$ cat config.mk
export PLATFORM = asap7
export DESIGN_NAME = stream_packer
export DESIGN_NICKNAME = d
export VERILOG_FILES = /design/src/rtl/stream_pkg.sv /design/src/rtl/stream_out_reg.sv /design/src/rtl/stream_packer.sv
export SDC_FILE = /design/constraint.sdc
export NUM_CORES = 1
export LEC_CHECK = 0
export ABC_AREA = 1
export BUFFER_PORTS_ARGS = -buffer_cell BUFx2_ASAP7_75t_R
export CAP_MARGIN = 20
export CORE_MARGIN = 1
export CORE_UTILIZATION = 37
export CORNER = TC
export CTS_CLUSTER_DIAMETER = 15
export DETAILED_ROUTE_END_ITERATION = 16
export HOLD_SLACK_MARGIN = 5.0
export PLACE_DENSITY_LB_ADDON = 0.25
export SLEW_MARGIN = 40
export SYNTH_ARGS = -nofsm -noshare
export SYNTH_HDL_FRONTEND = slang
export SYNTH_SLANG_ARGS = --single-unit
$ cat constraint.sdc
# times in ps, capacitances in fF
create_clock -name i_clock -period 315 [get_ports i_clock]
set_input_delay 94.5 -clock i_clock [delete_from_list [all_inputs] [get_ports i_clock]]
set_output_delay 94.5 -clock i_clock [all_outputs]
set_load 2 [all_outputs]
$ cat src/rtl/stream_pkg.sv
// Shared definitions for the stream width-conversion blocks.
// Provides lane_mask() for keep generation and STREAM_RATIO_CHECK for
// elaboration-time rejection of a lane ratio below 2.
`ifndef STREAM_PKG_SV
`define STREAM_PKG_SV

// Stops elaboration when a packer is built with fewer than two lanes,
// where there would be nothing to pack.
`define STREAM_RATIO_CHECK(r) \
    if ((r) < 2) begin : g_ratio_check \
        $error("stream: RATIO must be >= 2"); \
    end

package stream_pkg;

    localparam int unsigned MAX_LANES = 32;

    // Keep vector with lanes 0..cnt set, limited to 'ratio' lanes.
    function automatic logic [MAX_LANES-1:0] lane_mask(input int unsigned cnt,
                                                       input int unsigned ratio);
        logic [MAX_LANES-1:0] m;
        m = '0;
        for (int unsigned k = 0; k < MAX_LANES; k++) begin
            if ((k <= cnt) && (k < ratio)) begin
                m[k] = 1'b1;
            end
        end
        return m;
    endfunction

endpackage

`endif

$ cat src/rtl/stream_out_reg.sv
// Output holding register for a packed word: data/keep/last/valid.
// Latency: a load is visible the cycle after the loading edge.
// Backpressure: word held stable while valid & !take; load overrides a same-edge pop.
//
// Ports:
//   clk, rst_n        clock, async active-low reset
//   load, load_data,  capture a new word (wins over pop on the same edge)
//   load_keep, load_last
//   take              downstream accepts the word when valid
//   data, keep, last, valid   registered word presented downstream
module stream_out_reg #(
    parameter int DW = 32,
    parameter int KW = 4
) (
    input  logic          clk,
    input  logic          rst_n,
    input  logic          load,
    input  logic [DW-1:0] load_data,
    input  logic [KW-1:0] load_keep,
    input  logic          load_last,
    input  logic          take,
    output logic [DW-1:0] data,
    output logic [KW-1:0] keep,
    output logic          last,
    output logic          valid
);

    always_ff @(posedge clk or negedge rst_n) begin
        if (!rst_n) begin
            data  <= '0;
            keep  <= '0;
            last  <= 1'b0;
            valid <= 1'b0;
        end else if (load) begin
            // Also covers load-while-popping: new word replaces the old, no bubble.
            data  <= load_data;
            keep  <= load_keep;
            last  <= load_last;
            valid <= 1'b1;
        end else if (valid && take) begin
            valid <= 1'b0;
        end
    end

endmodule

$ cat src/rtl/stream_packer.sv
// Packs RATIO consecutive DWIDTH beats into one word, little-endian lane fill.
// Latency: word valid the cycle after its completing beat is accepted.
// Backpressure: only the completing beat stalls, while a word is pending and i_data_ready is low.
//
// Ports:
//   i_clock, i_reset_n                       clock, async active-low reset
//   i_data, i_data_valid, i_data_last        narrow input beat (last flushes early)
//   o_data_ready                             input beat accepted this cycle
//   o_data, o_data_keep, o_data_last         packed word, per-lane keep, early-close flag
//   o_data_valid, i_data_ready               output handshake
module stream_packer
    import stream_pkg::*;
#(
    parameter int DWIDTH = 8,
    parameter int RATIO  = 4
) (
    input  logic                    i_clock,
    input  logic                    i_reset_n,
    input  logic [DWIDTH-1:0]       i_data,
    input  logic                    i_data_valid,
    input  logic                    i_data_last,
    output logic                    o_data_ready,
    output logic [DWIDTH*RATIO-1:0] o_data,
    output logic [RATIO-1:0]        o_data_keep,
    output logic                    o_data_last,
    output logic                    o_data_valid,
    input  logic                    i_data_ready
);

    `STREAM_RATIO_CHECK(RATIO)

    localparam int            CW        = $clog2(RATIO);
    localparam int            WW        = DWIDTH * RATIO;
    localparam logic [CW-1:0] LAST_LANE = CW'(RATIO - 1);

    logic [CW-1:0]              cnt;
    // Only lanes 0..RATIO-2 are stored; the top lane always comes straight from i_data.
    logic [DWIDTH*(RATIO-1)-1:0] acc;

    logic          would_complete;
    logic          accept;
    logic          load;
    logic [WW-1:0] word;
    logic [RATIO-1:0] keep_next;

    assign would_complete = (cnt == LAST_LANE) || i_data_last;

    // i_data_ready only matters when this beat would have to land in the output register.
    assign o_data_ready = !would_complete || !o_data_valid || i_data_ready;
    assign accept       = i_data_valid && o_data_ready;
    assign load         = accept && would_complete;

    // acc lanes at and above cnt are always zero (cleared on every completion and
    // on reset), so overlaying the new beat at lane cnt gives zeroed upper lanes.
    always_comb begin
        word = {{DWIDTH{1'b0}}, acc};
        word[cnt*DWIDTH +: DWIDTH] = i_data;
    end

    assign keep_next = RATIO'(lane_mask(32'(cnt), RATIO));

    always_ff @(posedge i_clock or negedge i_reset_n) begin
        if (!i_reset_n) begin
            cnt <= '0;
            acc <= '0;
        end else if (accept) begin
            if (would_complete) begin
                cnt <= '0;
                acc <= '0;
            end else begin
                acc[cnt*DWIDTH +: DWIDTH] <= i_data;
                cnt                       <= cnt + CW'(1);
            end
        end
    end

    stream_out_reg #(
        .DW (WW),
        .KW (RATIO)
    ) u_out_reg (
        .clk       (i_clock),
        .rst_n     (i_reset_n),
        .load      (load),
        .load_data (word),
        .load_keep (keep_next),
        .load_last (i_data_last),
        .take      (i_data_ready),
        .data      (o_data),
        .keep      (o_data_keep),
        .last      (o_data_last),
        .valid     (o_data_valid)
    );

endmodule

* Word level (Yosys, flattened, before mapping)
Cells that the tools add are included.
Storage, ports and cells: logic and storage cells 34, bits in registers 64, input port bits 13
Operators by class: multiplexer cells 9, add/subtract/negate cells 2, reduce and logical (&&, ||, !) cells 9, magnitude comparators 3, equality and inequality tests 1, shift-type cells 4
Operators with widths (number):
- negator 5 -> 34 bit | 1
- variable shift 8 x 34 -> 24 bit, first input constant | 1
- variable shift 8 x 34 -> 32 bit, first input constant | 1
- indexed part select 8 x 34 -> 24 bit | 1
- indexed part select 8 x 34 -> 32 bit | 1
- bitwise mux 32 bit | 1
- bitwise mux 24 bit | 1
- two-way mux 24 bit | 1
- two-way mux 1 bit | 5
- less-or-equal comparator 2 bit, first input constant | 2
- logical AND 1 bit | 3
- logical OR 1 bit | 3
- adder 2 x 1 -> 2 bit, second input constant | 1
- equality test 2 bit, second input constant | 1
- less-or-equal comparator 1 x 2 -> 1 bit, first input constant | 1
- logical NOT 1 bit | 2
- two-way mux 2 bit | 1
- nonzero test 2 bit | 1

* Logic depth before layout (Yosys ltp)
Gate-level depths: netlist of run 1.
word-level depth 8, depth in mapped cells 7, depth with buffers taken out 6

* Hierarchy
From an unflattened synthesis of run 1, not the netlist that was laid out.
Second synthesis, totals: cells, all modules 347, area total of the unflattened synthesis 51.365 µm²
By module, submodules not included:
- stream_packer | cells an instance 186, times used 1, area each 26.346 µm², seq. area each 9.856 µm²
- stream_out_reg | cells an instance 161, times used 1, area each 25.019 µm², seq. area each 14.405 µm²

* Least setup slack after synthesis of run 1
Ideal clock, no wire load.
kind input port to flip-flop, start in i_data_last, end reg acc[14], setup slack 60.8 ps, stages on the path 6, buffers on the path 1, arrival 227.2 ps, cell sequence INVx2 > OAI21x1 > NOR2x2 > INVx6 > BUFx12f > OAI22x1
On the way: cells in the longest elaborated chain, start to end 5, elaborated cells on any way between the ends 6, classes of those cells 1 x mux; 5 x reduce/logical
RTL lines:
- start, declared | line stream_packer.sv:21 | input logic i_data_last,
- logical OR 1 bit (*) | line stream_packer.sv:46 | assign would_complete = (cnt == LAST_LANE) || i_data_last;
- logical NOT 1 bit | line stream_packer.sv:49 | assign o_data_ready = !would_complete || !o_data_valid || i_data_ready;
- logical OR 1 bit (2 in series) | line stream_packer.sv:49
- logical AND 1 bit | line stream_packer.sv:50 | assign accept = i_data_valid && o_data_ready;
- end signal, assigned by index | line stream_packer.sv:71 | acc[cnt*DWIDTH +: DWIDTH] <= i_data;
- end, declared | line stream_packer.sv:38 | logic [DWIDTH*(RATIO-1)-1:0] acc;
Mark *: on every way between the ends. The rest lies on a longest branch, timed or not. A chain may end at the register's enable or synchronous reset.

* Final worst setup path of run 1
start reg cnt[0], end reg acc[12]
On the way: cells in the longest elaborated chain, start to end 6, elaborated cells on any way between the ends 11, classes of those cells 1 x add/sub; 1 x eq/ne; 2 x shift; 2 x mux; 5 x reduce/logical
RTL lines:
- start, declared | line stream_packer.sv:36 | logic [CW-1:0] cnt;
- start signal, assigned | line stream_packer.sv:72 | cnt <= cnt + CW'(1);
- parallel branches: the longest is 6 deep, another holds negator 5 -> 34 bit
Several ways; the timed one is not identified.

==> results of run 1 <==
==> layer usage <==
layer / track usage [%] / share of wire, % / up-vias
M7: 0 / 0 / -
M6: 0 / 0 / 0
M5: 2.60 / 3.7 / 0
M4: 1.90 / 7.4 / 38
M3: 13.3 / 50 / 171
M2: 15.3 / 39 / 2133
M1: - / - / 1426
==> sequential cells by signal, indices dropped and copies added, names as in the netlist <==
signal and cells:
u_out_reg.last 1, cnt 2, acc 24, u_out_reg.valid 1
u_out_reg.keep 4, u_out_reg.data 32
==> power by group through the flow <==
stage / logic (mW) / registers (mW) / clock network (mW)
floorplan: 0.349 / 0.302 / 0
global placement: 0.414 / 0.306 / 0
detailed placement: 0.418 / 0.307 / 0
CTS: 0.420 / 0.301 / 0.196
global route: 0.439 / 0.304 / 0.205
finish: 0.415 / 0.301 / 0.191
==> per-stage QoR <==
stage	hold WS [ps]	power, mW	worst slack (ps)
final	51.7	0.907	12.0
after global placement	55.8	0.720	18.2
after detailed placement	56.2	0.725	17.9
after floorplan	53.9	0.651	60.8
after global routing	53.2	0.948	5.44
after CTS	55.4	0.917	13.8
==> synthesized netlist by cell type <==
| library cell | number | area, µm² |
|---|---|---|
| AND2x2 | 8 | 0.700 |
| AO21x1 | 17 | 1.49 |
| AOI21x1 | 11 | 1.28 |
| BUFx12f | 4 | 1.05 |
| BUFx2 | 13 | 0.948 |
| BUFx3 | 9 | 0.787 |
| BUFx4f | 1 | 0.117 |
| DFFASRHQNx1 | 64 | 24.3 |
| INVx1 | 57 | 2.49 |
| INVx2 | 3 | 0.175 |
| INVx3 | 1 | 0.0729 |
| INVx6 | 1 | 0.117 |
| NAND2x1 | 90 | 7.87 |
| NAND2x2 | 59 | 8.60 |
| NAND3x2 | 1 | 0.292 |
| NOR2x1 | 2 | 0.175 |
| NOR2x2 | 4 | 0.583 |
| NOR3x2 | 1 | 0.292 |
| OAI21x1 | 52 | 6.07 |
| OAI22x1 | 16 | 2.33 |
| TIEHIx1 | 1 | 0.0437 |
==> worst paths after layout <==
check / to / startpoint / slack, ps / cells after the start
min in group i_clock: u_out_reg.keep[0]$_DFFE_PN0P_ / u_out_reg.keep[0]$_DFFE_PN0P_ / 55 / 1
max in group asynchronous: u_out_reg.data[29]$_DFFE_PN0P_ / i_reset_n / 225 / 2
worst max register to register: acc[12]$_DFFE_PN0P_ / cnt[0]$_DFFE_PN0P_ / 12 / 5
worst max-delay path: acc[12]$_DFFE_PN0P_ / cnt[0]$_DFFE_PN0P_ / 12 / 5
worst min register to register: u_out_reg.keep[0]$_DFFE_PN0P_ / u_out_reg.keep[0]$_DFFE_PN0P_ / 55 / 1
worst min-delay path: u_out_reg.data[3]$_DFFE_PN0P_ / i_reset_n / 52 / 2
==> kinds of logic after synthesis <==
group	count (synthesis)	share of synthesized area, %
compound gates	96	18.7
buf+inv	89	9.64
flops	64	40.6
other cells	1	0.0732
simple gates	165	31.0
==> cell usage in the layout, fill, tap and decap left out, types with 4 or more instances in the layout <==
cell type,n
OAI22x1,16
AO21x1,17
AOI21x1,11
TIEHIx1,64
BUFx6f,4
BUFx4,9
BUFx2,53
BUFx3,7
NOR2x2,4
AND2x2,8
NAND2x2,59
OAI21x1,52
NAND2x1,90
DFFASRHQNx1,64
INVx1,57
==> cell type report <==
class / count / area (µm²) / area share [%]
multi-input combinational: 261 / 29.7 / 42.8
tie: 64 / 2.80 / 4.04
sequential: 64 / 24.3 / 35.0
clock inverter: 1 / 0.0729 / 0.105
timing repair buffer: 63 / 5.12 / 7.38
clock buffer: 15 / 1.82 / 2.63
tap: 92 / 2.68 / 3.87
inverter: 62 / 2.86 / 4.12
==> repair_timing <==
action	in CTS	in global routing
hold buffers	0	0
setup buffers	1	0
setup endpoints to repair	1	0
==> run metrics, run 1 <==
post-layout utilization of the core 44.2%; Core ar. 157 µm²; Avg Cell Area, Syn 0.144 µm²; Clock Skew roughly 3.6 ps; Post-DRT Antenna Nets 0; Crit Path Category reg2reg; Clock Latency Late Sink around 63 ps; Switching Share 42.4%; sequential power share 33.2%; CTS Root Cell BUFx4; crit path DAT 345 ps; final hold vios 0; Placed Area roughly 67 µm²; status finished clean; CTS clk-pin slew, worst paths ~21 ps; # port buffers roughly 50; Die W 14.7 µm; Worst slew margin 61.3%; synthesized netlist cell count 415; Setup TNS Final 0 ps; die height 14.7 µm; starting density of the core a little under two fifths; DR WL M3 551 µm; H-tree depth 3; Peak VDD IR 2.49 mV; placed cell count 605; Synth cell types 21; synthesis-stage register bit count between 60 and 70; switching power between 0.3 and 0.4 mW; Iter 0 DRT Violations 56; crit end category register; Longest Clk Path Bufs 2; Leak 46.4 nW; Filler Cell Count 836; GRT Overall Usage 6.74%; Yosys warning count 1; PD cells ~13,000 nW/µm²; slowest stage delay, CP approximately 75 ps; Num CTS Buffers 9; Slew @ Worst Pin 124 ps; Gates resized, CTS repair 0; CP Max Fanout 27; NumNets Final 538; final worst-path cycle share 96.2%; nature of the critical path startpoint register; overflow left after global routing 0; fin cells between 600 and 700; global-route wire length before repair 1830 µm; CP Cell Sequence BUFx3, NOR2x2, INVx2, OAI21x1, OAI22x1; maximum clock rate 3.30 GHz; Slowest cell on crit path DFFASRHQNx1; share of layout cells above drive strength 1 between 20% and 30%; M4 routed WL 82 µm; Syn Std Cell Area about 60 µm²; Final setup viols 0; M2 WL 431 µm; CTS tree built; Seq/Total Area, Yosys approximately 40%; worst hold-check path type in2async; CTS Sinks 64; Top-Level Pins 52; Syn-to-layout area delta 16.0%; routed wire length 1110 µm; RSZ-0062 raised after global routing false; Critical Path RT roughly 360 ps; Antenna diodes 0; WL/cell ~1.8 µm; combinational share of power 45.7%; routed vias 3,768; First-pass DRT Iterations 2; max-slew violations 0; num rows 46; Final Cell Area 69.3 µm²; Buf+Inv Stages, Crit Path 2; dpl hpwl 775 µm; GPL Wtd Cong 0.546; post-layout minimum cycle time 303 ps; pin count of the biggest net entering global routing 65; critical path's top delay family buffers and inverters; drt via density 6.06; Internal 0.522 mW; Remaining DRCs 0; Max Cap Viol 0; vias in the first global route 3,739; Clk pwr share a little over a fifth; Die Footprint 216 µm²
Note: power is estimated with default switching activity, not from simulation.
==> run 2: changes to the inputs <==
--- a/config.mk
+++ b/config.mk
@@ -11,7 +11,9 @@
 export CORE_MARGIN = 1
 export CORE_UTILIZATION = 37
 export CORNER = TC
+export CTS_BUF_LIST = BUFx4_ASAP7_75t_R BUFx8_ASAP7_75t_R
 export CTS_CLUSTER_DIAMETER = 15
+export CTS_CLUSTER_SIZE = 10
 export DETAILED_ROUTE_END_ITERATION = 16
 export HOLD_SLACK_MARGIN = 5.0
 export PLACE_DENSITY_LB_ADDON = 0.25
==> run metrics, run 2 (synthesized netlist as in run 1, its figures left out) <==
status finished clean; worst hold-check path type in2async; share of layout cells above drive strength 1 29.6% (unchanged); Setup TNS Final 0 ps (unchanged); nature of the critical path startpoint register; GPL Wtd Cong 0.546 (unchanged); post-layout minimum cycle time 302 ps (-0.890 ps); DR WL M3 549 µm (-0.36%); Leak 46.0 nW (-0.88%); most frequent cells in the layout 90 x NAND2x1, 64 x DFFASRHQNx1, 64 x TIEHIx1; Core ar. 157 µm² (unchanged); Longest Clk Path Bufs 2 (unchanged); M3 GRT Util 13.2% (-0.071 points); fin cells 622 (unchanged); Peak VDD IR 2.41 mV (-3.1%); drt via density 6.08 (+0.29%); M4 routed WL 85 µm (+3.7%); GR peak layer M2; Remaining DRCs 0 (unchanged); cts hold-fix bufs 0 (unchanged); Critical Path RT 358 ps (about the same); Num CTS Buffers 9 (unchanged); reg2reg setup slack 13 ps (about the same); Place WS 17.9 ps (unchanged); crit path DAT 345 ps (about the same); grt M4 use 1.84% (-0.056 points); overflow left after global routing 0 (unchanged); final worst-path cycle share 95.9% (-0.28 points); maximum clock rate 3.31 GHz (+0.29%); Antenna diodes 0 (unchanged); Final setup viols 0 (unchanged); Reg with most FFs u_out_reg.data; Largest regs u_out_reg.data (32), acc (24), u_out_reg.keep (4); Setup crit start cnt[0]$_DFFE_PN0P_; Worst Slack Setup Final 12.9 ps (+0.890 ps); Die W 14.7 µm (unchanged); Die Footprint 216 µm² (unchanged); worst r2r path cells 5 (unchanged); die height 14.7 µm (unchanged); M2 GRT Util 15.2% (-0.034 points); Clock Skew 3.75 ps (+0.120 ps); worst r2r dst acc[12]$_DFFE_PN0P_; CP Max Fanout 27 (unchanged); num rows 46 (unchanged); max FFs per register 32 (unchanged); CTS Sinks 64 (unchanged); routed wire length 1110 µm (about the same); CTS tree built; Slew @ Worst Pin 126 ps (+2.02 ps); Max Cap Viol 0 (unchanged); final hold vios 0 (unchanged); post-layout total power 0.887 mW (-2.2%); most common cell after layout, fill and taps aside NAND2x1; Syn-to-layout area delta 15.6%; Crit Path Category reg2reg; RSZ-0062 raised after global routing false; M2 WL 427 µm (-0.93%); H-tree depth 3 (unchanged); vias in the first global route 3,716 (-0.62%); WL/cell 1.78 µm (about the same); Min Hold Slack 51.2 ps (-0.468 ps); NumNets Final 538 (unchanged); starting density of the core 38.1% (unchanged); PD cells 12,800 nW/µm² (-1.8%); placed cell count 605 (unchanged); reg2reg start cnt[0]$_DFFE_PN0P_; global-route wire length before repair 1820 µm (-0.55%); CTS clk-pin slew, worst paths 21 ps (about the same); Post-DRT Antenna Nets 0 (unchanged); pin count of the biggest net entering global routing 65 (unchanged); First-pass DRT Iterations 2 (unchanged); max-slew violations 0 (unchanged); routed vias 3,779 (+0.29%); CTS Root Cell BUFx4; crit end category register; Clock Latency Late Sink 63 ps (about the same); GRT Overall Usage 6.73% (-0.013 points); Worst slew margin 60.7% (-0.63 points); # port buffers 51 (unchanged); Iter 0 DRT Violations 46 (-18%); dpl hpwl 775 µm (unchanged); Top-Level Pins 52 (unchanged)
[run 2: cell count changes in the layout (fill, tap and decap cells not counted)]
cell,delta
INVx2,+2
BUFx10,-2
BUFx2,-2
BUFx4,+2
[run 2: layout make-up]
class | instances | area [µm²]
inverters | 62 | 2.86
well taps | 92 | 2.68
multi-input cells | 261 | 29.7
clock inverters | 3 | 0.190
tie cells | 64 | 2.80
repair buffers | 63 | 5.12
clock buffers | 13 | 1.47
fillers | 832 | 87.9
flip-flops and latches | 64 | 24.3
[run 2: timing repair]
| action | in CTS | in global routing |
|---|---|---|
| setup buffers | 1 | 0 |
| resized for setup | 0 | 0 |
| setup endpoints to repair | 1 | 0 |
[run 2: how the worst max path moves through the flow]
| stage | end | slack [ps] |
|---|---|---|
| after floorplan | acc[14]$_DFFE_PN0P_ | 61 |
| after global placement | acc[18]$_DFFE_PN0P_ | 18 |
| after detailed placement | u_out_reg.keep[1]$_DFFE_PN0P_ | 18 |
| after CTS | o_data_ready | 14 |
| after global routing | acc[13]$_DFFE_PN0P_ | 6 |
| final | acc[12]$_DFFE_PN0P_ | 13 |
[run 2: critical path, stage by stage, from the launching register on]
cell and delay, ps:
DFFASRHQNx1 75, BUFx3 64, NOR2x2 55, INVx2 42, OAI21x1 18, OAI22x1 14
[run 2: power by group]
group | switching, mW | internal [mW]
Clock | 0.0860 | 0.0861
Combinational | 0.262 | 0.152
Sequential | 0.0370 | 0.264
[run 2: routing by layer]
metal,up-vias,part of all wire (%)
M1,1426,-
M2,2126,39
M3,187,50
M4,40,7.7
M5,0,3.8
M6,0,0
M7,-,0
[run 2: stage by stage]
stage                     instance area (µm²)  util [%]
after CTS                                69.1      44.0
after floorplan                          62.5         -
after global placement                   67.3      42.9
final                                    69.1      44.0
after global routing                     69.1      44.0
after detailed placement                 67.3      42.9
==> run 3: changes to the inputs <==
--- a/config.mk
+++ b/config.mk
@@ -8,6 +8,7 @@
 export ABC_AREA = 1
 export BUFFER_PORTS_ARGS = -buffer_cell BUFx2_ASAP7_75t_R
 export CAP_MARGIN = 20
+export CORE_ASPECT_RATIO = 2
 export CORE_MARGIN = 1
 export CORE_UTILIZATION = 37
 export CORNER = TC
==> run metrics, run 3 (synthesized netlist as in run 1, its figures left out) <==
H-tree depth 3 (unchanged); CTS Sinks 64 (unchanged); Max Cap Viol 0 (unchanged); First-pass DRT Iterations 3 (+1); NumNets Final 541 (+0.56%); Die W 11.0 µm (-25%); cts hold-fix bufs 0 (unchanged); starting density of the core 37.6% (-0.44 points); Gates resized, CTS repair 0 (unchanged); final hold vios 0 (unchanged); maximum clock rate 3.30 GHz (-0.24%); CTS tree built; Clock Skew 3.79 ps (+0.0420 ps); Largest regs u_out_reg.data (32), acc (24), u_out_reg.keep (4); sequential power share 34.4% (+0.5 points); max FFs per register 32 (unchanged); Clk pwr share 17.6% (-1.8 points); CTS clk-pin slew, worst paths 22 ps (about the same); Worst Slack Setup Final 12.2 ps (-0.742 ps); routed vias 3,743 (-0.95%); Place WS 10.3 ps (-7.62 ps); Reg with most FFs u_out_reg.data; global-route wire length before repair 1850 µm (+1.3%); share of layout cells above drive strength 1 30.0% (+0.40 points); CTS Root Cell BUFx4; dpl hpwl 789 µm (+1.9%); Leak 47.0 nW (+2.2%); Crit Path Category reg2out; vias in the first global route 3,639 (-2.1%); Final setup viols 0 (unchanged); num rows 66 (+43%); Iter 0 DRT Violations 49 (+6.5%); drt via density 5.63 (-7.4%); die height 20.0 µm (+36%); nature of the critical path startpoint register; GRT Overall Usage 6.58% (-0.15 points); Num CTS Buffers 9 (unchanged); overflow left after global routing 0 (unchanged); most frequent cells in the layout 90 x NAND2x1, 64 x DFFASRHQNx1, 64 x TIEHIx1; RSZ-0062 raised after global routing false; switching power 0.392 mW (+1.7%); crit path DAT 208 ps (-137 ps); Remaining DRCs 0 (unchanged); Setup TNS Final 0 ps (unchanged); post-layout minimum cycle time 303 ps (+0.742 ps); Switching Share 44.7% (+1.3 points); combinational share of power 48.0% (+1.3 points); # port buffers 51 (unchanged); WL/cell 1.68 µm (-5.7%); Die Footprint 219 µm² (+1.4%); max-slew violations 0 (unchanged); Filler Cell Count 886 (+6.5%); routed wire length 1110 µm (+0.81%); GPL Wtd Cong 0.526 (-3.6%); Core ar. 159 µm² (+1.2%); Antenna diodes 0 (unchanged); Post-DRT Antenna Nets 0 (unchanged); most common cell after layout, fill and taps aside NAND2x1; Peak VDD IR 2.84 mV (+18%); Worst slew margin 69.9% (+9.2 points); status finished clean; worst hold-check path type in2async; CP Max Fanout 4 (-85%); Syn-to-layout area delta 18.4%; Slew @ Worst Pin 96.3 ps (-29.4 ps); pin count of the biggest net entering global routing 65 (unchanged); Internal 0.485 mW (-3.5%); crit end category primary output; Top-Level Pins 52 (unchanged); Critical Path RT 221 ps (-137 ps); Longest Clk Path Bufs 2 (unchanged); Clock Latency Late Sink 62 ps (about the same); final worst-path cycle share 96.1% (+0.24 points); PD cells 12,400 nW/µm² (-3.6%)
run 3: area by class of cell:
cell class | instances | area (µm²) | area share (%)
clock inverter | 6 | 0.423 | 0.598
tap | 132 | 3.85 | 5.44
timing repair buffer | 66 | 5.85 | 8.26
sequential | 64 | 24.3 | 34.3
inverter | 62 | 2.86 | 4.04
tie | 64 | 2.80 | 3.96
multi-input combinational | 261 | 29.7 | 42.0
clock buffer | 10 | 1.02 | 1.44
run 3: worst paths after layout:
path | from | slack (ps) | depth (start not counted) | end
worst min register to register | u_out_reg.keep[0]$_DFFE_PN0P_ | 55 | 1 | u_out_reg.keep[0]$_DFFE_PN0P_
min in group i_clock | u_out_reg.keep[0]$_DFFE_PN0P_ | 55 | 1 | u_out_reg.keep[0]$_DFFE_PN0P_
worst min-delay path | i_reset_n | 48 | 2 | u_out_reg.data[9]$_DFFE_PN0P_
worst max register to register | cnt[0]$_DFFE_PN0P_ | 21 | 6 | acc[18]$_DFFE_PN0P_
max in group asynchronous | i_reset_n | 233 | 2 | u_out_reg.data[17]$_DFFE_PN0P_
worst max-delay path | cnt[0]$_DFFE_PN0P_ | 12 | 3 | o_data_ready
run 3: power groups by stage:
stage	Sequential, mW	Clock, mW	Combinational [mW]
after detailed placement	0.307	0	0.424
final	0.301	0.155	0.421
after global placement	0.307	0	0.422
after CTS	0.302	0.158	0.426
after floorplan	0.302	0	0.349
after global routing	0.305	0.166	0.444
run 3: critical path: stages, from the launching register on:
cell	delay [ps]
DFFASRHQNx1	81
OAI21x1	28
NAND2x1	12
BUFx2	23
run 3: per-stage QoR:
stage | instance area, µm² | hold WS (ps) | cells | power (mW) | utilization (%)
global route | 70.7 | 49.1 | 665 | 0.915 | 44.6
global placement | 69.2 | 56.0 | 648 | 0.728 | 43.6
finish | 70.7 | 48.3 | 665 | 0.876 | 44.6
CTS | 70.7 | 49.3 | 665 | 0.885 | 44.6
floorplan | 62.5 | 53.9 | 478 | 0.651 | -
detailed placement | 69.2 | 55.8 | 648 | 0.731 | 43.6
run 3: timing repair:
| action | CTS | global route |
|---|---|---|
| pin swaps | 1 | 0 |
| cloned | 0 | 0 |
| setup endpoints to repair | 1 | 1 |
| setup buffers | 1 | 1 |
run 3: metal layers:
| metal | wire (µm) | track usage (%) | vias up |
|---|---|---|---|
| M7 | 0 | 0 | - |
| M6 | 0 | 0 | 0 |
| M5 | 41 | 2.18 | 0 |
| M4 | 76 | 1.89 | 48 |
| M3 | 577 | 13.5 | 157 |
| M2 | 418 | 14.5 | 2106 |
| M1 | - | - | 1432 |
